`config.mk`:
```
export PLATFORM = ihp-sg13g2
export DESIGN_NAME = uart_brg
export DESIGN_NICKNAME = d
export VERILOG_FILES = /design/src/rtl/uart_brg.sv
export SDC_FILE = /design/constraint.sdc
export NUM_CORES = 1
export LEC_CHECK = 0
export BUFFER_PORTS_ARGS = -buffer_cell sg13g2_buf_2
export CORE_MARGIN = 30
export CORE_UTILIZATION = 55
export DETAILED_ROUTE_END_ITERATION = 16
export PLACE_DENSITY_LB_ADDON = 0.3
export SETUP_SLACK_MARGIN = 0.1
export SYNTH_ARGS = -nofsm -noshare
export SYNTH_HDL_FRONTEND = slang
export SYNTH_SLANG_ARGS = --single-unit
```
`constraint.sdc`:
```
create_clock -name clk -period 1.8 [get_ports clk]
set_input_delay 0.27 -clock clk [delete_from_list [all_inputs] [get_ports clk]]
set_output_delay 0.27 -clock clk [all_outputs]
set_load 0.03 [all_outputs]
```
`src/rtl/uart_brg.sv`:
```
// UART baud rate generator: SPBRG register, 16x sample strobe, bit strobe, RX phase resync.
// Define UART_BRG_ABD_EN to build the auto-baud measurement of a received 0x55.
module uart_brg #(
    parameter int unsigned OVERSAMPLE = 16,
    parameter int unsigned LO_DIV     = 4,
    parameter int unsigned ABD_CNT_W  = 18
) (
    input  logic       clk,
    input  logic       rst,
    input  logic [7:0] reg_data_in,
    input  logic       spbrg_reg_wr_en,
    output logic [7:0] spbrg_reg_out,
    input  logic       brgh,
    input  logic       brg_en,
    input  logic       rx_resync,
    output logic       sample_tick,
    output logic       bit_tick,
    output logic [3:0] bit_phase,
    input  logic       UART_RXD,
    input  logic       abd_start,
    output logic       abd_busy,
    output logic       abd_done,
    output logic       abd_ovf
);

    localparam int unsigned PRE_W = (LO_DIV > 1) ? $clog2(LO_DIV) : 1;
    localparam logic [PRE_W-1:0] PRE_MAX = PRE_W'(LO_DIV - 1);
    localparam logic [3:0] PH_MAX = 4'(OVERSAMPLE - 1);

    logic [7:0]       spbrg_q, spbrg_d;
    logic [PRE_W-1:0] pre_q, pre_d;
    logic [7:0]       brg_q, brg_d;
    logic [3:0]       phase_q, phase_d;
    logic             stick_q, stick_d;
    logic             btick_q, btick_d;

    logic             abd_hold;
    logic             abd_load;
    logic [7:0]       abd_val;

    always_comb begin
        spbrg_d = spbrg_q;
        pre_d   = pre_q;
        brg_d   = brg_q;
        phase_d = phase_q;
        stick_d = 1'b0;
        btick_d = 1'b0;
        if (spbrg_reg_wr_en) begin
            spbrg_d = reg_data_in;
            pre_d   = '0;
            brg_d   = reg_data_in;
            phase_d = 4'd0;
        end else if (abd_load) begin
            spbrg_d = abd_val;
            pre_d   = '0;
            brg_d   = abd_val;
            phase_d = 4'd0;
        end else if (rx_resync || !brg_en || abd_hold) begin
            // Preloading the divider makes the first tick land one full period after restart.
            pre_d   = '0;
            brg_d   = spbrg_q;
            phase_d = 4'd0;
        end else if (brgh || (pre_q == PRE_MAX)) begin
            pre_d = '0;
            if (brg_q == 8'd0) begin
                brg_d   = spbrg_q;
                stick_d = 1'b1;
                btick_d = (phase_q == PH_MAX);
                phase_d = (phase_q == PH_MAX) ? 4'd0 : phase_q + 4'd1;
            end else begin
                brg_d = brg_q - 8'd1;
            end
        end else begin
            pre_d = pre_q + PRE_W'(1);
        end
    end

    always_ff @(posedge clk or negedge rst) begin
        if (!rst) begin
            spbrg_q <= 8'd0;
            pre_q   <= '0;
            brg_q   <= 8'd0;
            phase_q <= 4'd0;
            stick_q <= 1'b0;
            btick_q <= 1'b0;
        end else begin
            spbrg_q <= spbrg_d;
            pre_q   <= pre_d;
            brg_q   <= brg_d;
            phase_q <= phase_d;
            stick_q <= stick_d;
            btick_q <= btick_d;
        end
    end

    assign spbrg_reg_out = spbrg_q;
    assign sample_tick   = stick_q;
    assign bit_tick      = btick_q;
    assign bit_phase     = phase_q;

`ifdef UART_BRG_ABD_EN
    typedef enum logic [1:0] {StIdle, StWaitFall, StWaitRise, StMeasure} abd_state_e;

    localparam int unsigned SH_HI = $clog2(OVERSAMPLE * 8);
    localparam int unsigned SH_LO = $clog2(OVERSAMPLE * 8 * LO_DIV);

    abd_state_e           state_q, state_d;
    logic [ABD_CNT_W-1:0] cnt_q, cnt_d;
    logic [2:0]           rise_q, rise_d;
    logic                 ovf_q, ovf_d;
    logic                 done_q, done_d;
    logic [1:0]           rxd_sync_q;
    logic                 rxd_prev_q;
    logic                 rxd_rise, rxd_fall;
    logic [ABD_CNT_W-1:0] measured, quot;
    logic                 quot_ok;

    assign rxd_rise = rxd_sync_q[1] & ~rxd_prev_q;
    assign rxd_fall = ~rxd_sync_q[1] & rxd_prev_q;
    // The 5th rise is seen in the cycle where cnt_q has not yet counted itself.
    assign measured = cnt_q + ABD_CNT_W'(1);
    assign quot     = brgh ? (measured >> SH_HI) : (measured >> SH_LO);
    assign quot_ok  = (quot != '0) && (quot <= ABD_CNT_W'(256));
    assign abd_val  = 8'(quot - ABD_CNT_W'(1));
    assign abd_hold = (state_q != StIdle) || abd_start;

    always_comb begin
        state_d  = state_q;
        cnt_d    = cnt_q;
        rise_d   = rise_q;
        ovf_d    = ovf_q;
        done_d   = 1'b0;
        abd_load = 1'b0;
        if (spbrg_reg_wr_en || !brg_en) begin
            state_d = StIdle;
        end else if (abd_start) begin
            ovf_d   = 1'b0;
            state_d = StWaitFall;
        end else begin
            case (state_q)
                StWaitFall: if (rxd_fall) state_d = StWaitRise;
                StWaitRise: begin
                    if (rxd_rise) begin
                        cnt_d   = '0;
                        rise_d  = 3'd1;
                        state_d = StMeasure;
                    end
                end
                StMeasure: begin
                    cnt_d = cnt_q + ABD_CNT_W'(1);
                    if (cnt_q == '1) begin
                        ovf_d   = 1'b1;
                        state_d = StIdle;
                    end else if (rxd_rise) begin
                        if (rise_q == 3'd4) begin
                            state_d = StIdle;
                            if (quot_ok) begin
                                abd_load = 1'b1;
                                done_d   = 1'b1;
                            end else begin
                                ovf_d = 1'b1;
                            end
                        end else begin
                            rise_d = rise_q + 3'd1;
                        end
                    end
                end
                default: state_d = StIdle;
            endcase
        end
    end

    always_ff @(posedge clk or negedge rst) begin
        if (!rst) begin
            state_q    <= StIdle;
            cnt_q      <= '0;
            rise_q     <= 3'd0;
            ovf_q      <= 1'b0;
            done_q     <= 1'b0;
            rxd_sync_q <= 2'b11;
            rxd_prev_q <= 1'b1;
        end else begin
            state_q    <= state_d;
            cnt_q      <= cnt_d;
            rise_q     <= rise_d;
            ovf_q      <= ovf_d;
            done_q     <= done_d;
            rxd_sync_q <= {rxd_sync_q[0], UART_RXD};
            rxd_prev_q <= rxd_sync_q[1];
        end
    end

    assign abd_busy = (state_q != StIdle);
    assign abd_done = done_q;
    assign abd_ovf  = ovf_q;
`else
    logic unused_abd;
    assign unused_abd = ^{UART_RXD, abd_start};
    assign abd_hold   = 1'b0;
    assign abd_load   = 1'b0;
    assign abd_val    = 8'h00;
    assign abd_busy   = 1'b0;
    assign abd_done   = 1'b0;
    assign abd_ovf    = 1'b0;
`endif

endmodule
```
==> reports/metrics.csv, run 1 <==
metric,value,unit
status,finished clean,
post-route-drc-count,0,
synthMuxAreaShare,3.05,%
die_area,0.0158,mm^2
r2r_start,brg_q[0],
grt_max_degree,9,
pwr_density_cell,406,mW/mm^2
io_pins,33,
initial_core_util,56.7,%
cap_violations,0,
post-place-ws,0.533,ns
synth_top_cell_by_area,dfrbpq_1,
cp-start-kind,register,
io_buffer_count,27,
setup_viol,0,
finalSetupTns,0,ns
critPathArrivalTime,1.36,ns
worstPathMaxFanout,7,
p_sw_share,20.2,%
synth_compound_area_share,13.4,%
drt-metal2-wl,2.75,mm
synth-simple-area-share,25.9,%
drive_above_1_share,19.4,%
routed_wirelength,4.93,mm
clkPwrFrac,14.8,%
hp-start,reg_data_in[4],
pwr-share-seq,72.0,%
cp_cell_sequence,or4_1 > o21ai_1 > mux2_1 > a21oi_2,
critPathMaxStageDelay,0.32,ns
diodes,0,
drt_iter0_drc,52,
p_comb_share,13.2,%
synth.yosys.seq_area_share,49.4,%
drt-pass1-iter-count,4,
r2r-end,brg_q[1],
die_w,126,um
hold_end,spbrg_reg_out[4],
cts_root_buffer,buf_2,
critPathTopFamily,compound AO/OA/AOI/OAI gates,
dieHeight,126,um
syn_avg_cell_area,16.2,um^2
fin_nets,198,
crit_slowest_cell,or4_1,
crit_path_end_kind,register,
rows,17,
cts.sinks,24,
p_sw,0.000218,W
ys_types,29,
vias_per_cell,6.58,
max_slew_margin,84.7,%
hold_class,input pin to register,
top_layer,Metal4,
rrSetupSlack,0.52,ns
synth_comb_area_leader,simple AND/OR/NAND/NOR gates,
hold_viol_final,0,
fin_util,63.5,%
postCtsHoldBufs,0,
post_drt_wl_per_cell,27.4,um
hold_path_depth,3,
cts_tree,built,
internal_power,0.000863,W
ant_nets,0,
clock_latency,0.20,ns
reg2reg_depth,4,
cts_max_path_buffers,2,
syn_to_final_growth,11.8,%
synth.area.top_cells,"dfrbpq_1, o21ai_1, nand3_1",
yosysWarnings,1,
worst_slew_pin_slew,0.384,ns
place_congestion,0.503,
period_minus_slack,1.28,ns
place.detailed.hpwl,3.96,mm
synth_xor_area_share,2.44,%
synth_top_area_share,49.4,%
irDropWorstVdd,2350,uV
finalCritPeriodShare,71.1,%
nWellTaps,0,
wl_metal3,1.96,mm
synth-seq-cells,24,
drv_fanout,0,
fmax,781,MHz
totalPowerFinal,0.00108,W
cts_resized,0,
dr_wl_metal4,217,um
p_leak,108,nW
clock_skew,0.00927,ns
nFillCells,218,
critical_path_class,register to register,
syn_area,0.00238,mm^2
worstPathRequired,1.88,ns
grt_pass1_vias,1173,
cts_max_level,2,
crit_start,brg_q[0],
grt-ovfl-total,0,
synth_cells,147,
clkSlewWorstSetupHoldPaths,0.07,ns
grt_pass1_wl,7.71,mm
rsz0062_at_grt,no,
antenna_found_initial,0,
worst_slack,0.520,ns
numCtsBuffers,5,
grt_usage,4.34,%
post-cts-setup-buffer-count,0,
slew_viol_final,0,
core,0.00419,mm^2
vias,1184,
critPathBufInv,0,
==> state kept, by name, indices dropped and copies added, names as in the netlist <==
register       cells
spbrg_reg_out      8
bit_tick           1
bit_phase          4
brg_q              8
pre_q              2
sample_tick        1
==> per-stage QoR <==
| stage | cells | area (um^2) | hold WS (ns) |
|---|---|---|---|
| after floorplan | 149 | 2400 | 0.258 |
| after global placement | 175 | 2620 | 0.269 |
| after detailed placement | 175 | 2620 | 0.284 |
| after CTS | 180 | 2660 | 0.227 |
| after global routing | 180 | 2660 | 0.222 |
| final | 180 | 2660 | 0.239 |
==> worst max path at each step <==
| stage | end | slack, ns | cells past startpoint |
|---|---|---|---|
| 5_1_grt | brg_q[1] | 0.42 | 4 |
| 2_1_floorplan | brg_q[1] | 0.73 | 5 |
| 3_5_place_dp | brg_q[1] | 0.53 | 4 |
| 4_1_cts | brg_q[1] | 0.50 | 4 |
| 3_3_place_gp | brg_q[1] | 0.57 | 4 |
| 6_report | brg_q[1] | 0.52 | 4 |
==> worst reg2reg max path, stage delays in order, from the launching register on <==
cell and delay (ns):
dfrbpq_1 0.26, or4_1 0.32, o21ai_1 0.27, mux2_1 0.23, a21oi_2 0.07
==> cells in the final DEF (no fill, tap or decap), drive strengths merged <==
cell	n
nand2b	7
a21o	3
mux2	4
nor4	3
or2	1
inv	9
or3	1
nor3	4
nand2	9
nand3b	2
xor2	1
or4	2
tielo	3
and2	3
nand4	8
a21oi	6
xnor2	3
nand3	11
buf	40
nor2b	3
a221oi	2
a22oi	6
dfrbpq	24
nor2	11
o21ai	14
==> layer usage <==
metal   vias to the layer above  global-route usage, %
Metal1                      602                      -
Metal2                      542                   11.3
Metal3                       40                   6.39
Metal4                        0                  0.235
Metal5                        -                      0
==> final cells by class <==
class | instances | area, um^2 | area share, %
Sequential cell | 24 | 1180 | 44.2
Tie cell | 3 | 21.8 | 0.818
Inverter | 9 | 49.0 | 1.84
Multi-Input combinational cell | 104 | 1070 | 40.1
Timing Repair Buffer | 35 | 303 | 11.4
Clock buffer | 5 | 45.4 | 1.70
==> power by group through the flow <==
stage | Sequential [W] | Clock, W | Combinational (W)
3_5_place_dp | 0.000791 | 0 | 0.000142
5_1_grt | 0.000781 | 0.000182 | 0.000157
3_3_place_gp | 0.000790 | 0 | 0.000138
6_report | 0.000779 | 0.000160 | 0.000142
2_1_floorplan | 0.000799 | 0 | 0.0000834
4_1_cts | 0.000778 | 0.000168 | 0.000143
==> synthesized netlist by cell type <==
cell type,n
nor4_2,2
inv_1,9
buf_4,2
nor2_1,11
a21o_1,3
nor3_1,4
nand3b_1,2
nand3_1,11
buf_2,1
nor4_1,1
a21oi_1,5
a21oi_2,1
and2_1,3
tielo,1
xnor2_1,3
buf_1,6
o21ai_1,14
or3_1,1
mux2_1,4
dfrbpq_1,24
nand4_1,8
a22oi_1,6
nand2_1,9
a221oi_1,2
or2_1,1
nand2b_1,7
or4_1,2
xor2_1,1
nor2b_1,3
==> cells by family after synthesis <==
kind of cell,Yosys count
xor+xnor,4
other cells,1
buf+inv,18
compound gates,31
mux,4
simple gates,65
flops,24
Note: power is estimated with default switching activity, not from simulation.
==> run 2, diff against run 1 <==
CORE_UTILIZATION = 54   (was 55)
clock period = 1.33 ns   (was 1.8 ns; I/O delays follow)
==> run 2 against run 1 <==
Effect of this change: total power is 36% higher; design area is 2.0% higher; global-route usage is 0.11 points lower; combinational power is 44% higher; non-clock buffer count is 7 higher; setup slack worse by 0.31 ns; cell count is 3.9% higher; sequential power is 35% higher; wire length is 3.0% lower; first-iteration DRC count is 120% higher.
==> reports/metrics.csv, run 2 (synthesis gave the netlist of run 1 again) <==
metric,value,unit,change
status,finished clean,,
cts_max_path_buffers,2,,unchanged
post-route-drc-count,0,,unchanged
irDropWorstVdd,3750,uV,+59%
slew_viol_final,0,,unchanged
numCtsBuffers,5,,unchanged
finalCritPeriodShare,83.9,%,+13 points
critPathMaxStageDelay,0.29,ns,-0.03 ns
period_minus_slack,1.12,ns,-0.164 ns
hold_class,input pin to register,,
fmax,896,MHz,+15%
finalSetupTns,0,ns,unchanged
pwr_density_cell,541,mW/mm^2,+33%
crit_path_end_kind,register,,
final_cell_mix,"buf_2, dfrbpq_1, o21ai_1, buf_1",,
setup_viol,0,,unchanged
routed_wirelength,4.78,mm,-3.0%
drv_fanout,0,,unchanged
cap_violations,0,,unchanged
nWellTaps,0,,unchanged
final_common_cell,buf_2,,
worst_slew_pin_slew,0.327,ns,-0.0570 ns
diodes,0,,unchanged
r2r-end,brg_q[1],,
crit_slowest_cell,or4_1,,
critPathTopFamily,simple AND/OR/NAND/NOR gates,,
cts_tree,built,,
reg2reg_depth,5,,+1
rows,17,,unchanged
cp-start-kind,register,,
die_w,126,um,+0.48%
grt-ovfl-total,0,,unchanged
post-place-ws,0.186,ns,-0.347 ns
crit_end,brg_q[1],,
crit_cells,5,,+1
drive_above_1_share,19.3,%,-0.19 points
cp_cell_sequence,or4_1 > o21ai_1 > buf_2 > mux2_1 > a21oi_2,,
die_area,0.0160,mm^2,+0.96%
post_drt_wl_per_cell,25.6,um,-6.7%
worstPathMaxFanout,6,,-1
rsz0062_at_grt,no,,
dieHeight,126,um,+0.48%
clkSlewWorstSetupHoldPaths,0.07,ns,about the same
grt_max_degree,9,,unchanged
drt-pass1-iter-count,4,,unchanged
io_buffer_count,27,,unchanged
fin_nets,205,,+3.5%
syn_to_final_growth,14.0,%,
r2r_start,brg_q[2],,
drt_iter0_drc,112,,+120%
cts.sinks,24,,unchanged
worstPathRequired,1.42,ns,-0.46 ns
worst_slack,0.214,ns,-0.306 ns
fin_area,0.00271,mm^2,+2.0%
clock_latency,0.20,ns,about the same
grt_usage,4.22,%,-0.11 points
clock_skew,0.00930,ns,+0.0000254 ns
place.detailed.hpwl,3.88,mm,-2.2%
vias_per_cell,6.34,,-3.7%
rrSetupSlack,0.21,ns,-0.31 ns
hold_viol_final,0,,unchanged
crit_start,brg_q[2],,
core,0.00423,mm^2,+0.74%
ant_nets,0,,unchanged
critical_path_class,register to register,,
vias,1185,,+0.084%
cts_root_buffer,buf_2,,
cts_max_level,2,,unchanged
postCtsHoldBufs,0,,unchanged
placed_cell_area,0.00266,mm^2,+1.7%
cts_resized,0,,unchanged
grt_pass1_vias,1199,,+2.2%
io_pins,33,,unchanged
max_slew_margin,86.9,%,+2.3 points
p_leak,105,nW,-2.9%
grt_pass1_wl,7.44,mm,-3.5%
critPathBufInv,1,,+1
antenna_found_initial,0,,unchanged
critPathArrivalTime,1.20,ns,-0.16 ns
initial_core_util,56.3,%,-0.41 points
place_congestion,0.509,,+1.2%
-- run 2: metrics by stage --
step                      hold WS [ns]  total power (W)  instances  util [%]
after global routing             0.160          0.00152        187      64.2
after global placement           0.269          0.00126        181      62.9
after CTS                        0.157          0.00147        186      64.0
final                            0.169          0.00147        187      64.2
after floorplan                  0.258          0.00119        149         -
after detailed placement         0.277          0.00127        181      62.9
-- run 2: repair_timing --
| item | in CTS | in global routing |
|---|---|---|
| setup buffers | 0 | 1 |
| endpoints found under the setup margin | 0 | 1 |
| hold endpoints to repair | 0 | 0 |
-- run 2: cell type report --
cell class | count | area (um^2)
sequential | 24 | 1180
timing repair buffer | 42 | 356
clock buffer | 5 | 45.4
multi-input combinational | 104 | 1070
inverter | 9 | 49.0
fill | 230 | 1510
tie | 3 | 21.8
-- run 2: worst min-delay path by stage --
stage / startpoint / to / slack, ns / cells past startpoint
after global placement: pre_q[0] / pre_q[0] / 0.27 / 1
after detailed placement: pre_q[0] / pre_q[0] / 0.28 / 1
after global routing: reg_data_in[7] / spbrg_reg_out[7] / 0.16 / 3
final: reg_data_in[1] / spbrg_reg_out[1] / 0.17 / 3
after floorplan: pre_q[0] / pre_q[0] / 0.26 / 1
after CTS: reg_data_in[2] / spbrg_reg_out[2] / 0.16 / 3
-- run 2: where the power goes --
group | switching (W) | total (W) | internal (W)
clock | 0.000140 | 0.000216 | 0.0000753
combinational | 0.000125 | 0.000205 | 0.0000799
sequential | 0.0000295 | 0.00105 | 0.00102
total | 0.000295 | 0.00147 | 0.00117
-- run 2: tightest hold or removal path, cell delays in order --
cell and delay [ns]:
buf_2 0.06, nand2_1 0.04, o21ai_1 0.04
-- run 2: per-layer routing --
metal,vias up,part of all wire [%],routed length (um),track usage [%]
Metal1,616,-,-,-
Metal2,529,54,2580,10.9
Metal3,38,43,2040,6.51
Metal4,2,2.9,139,0
Metal5,-,0.44,21,0
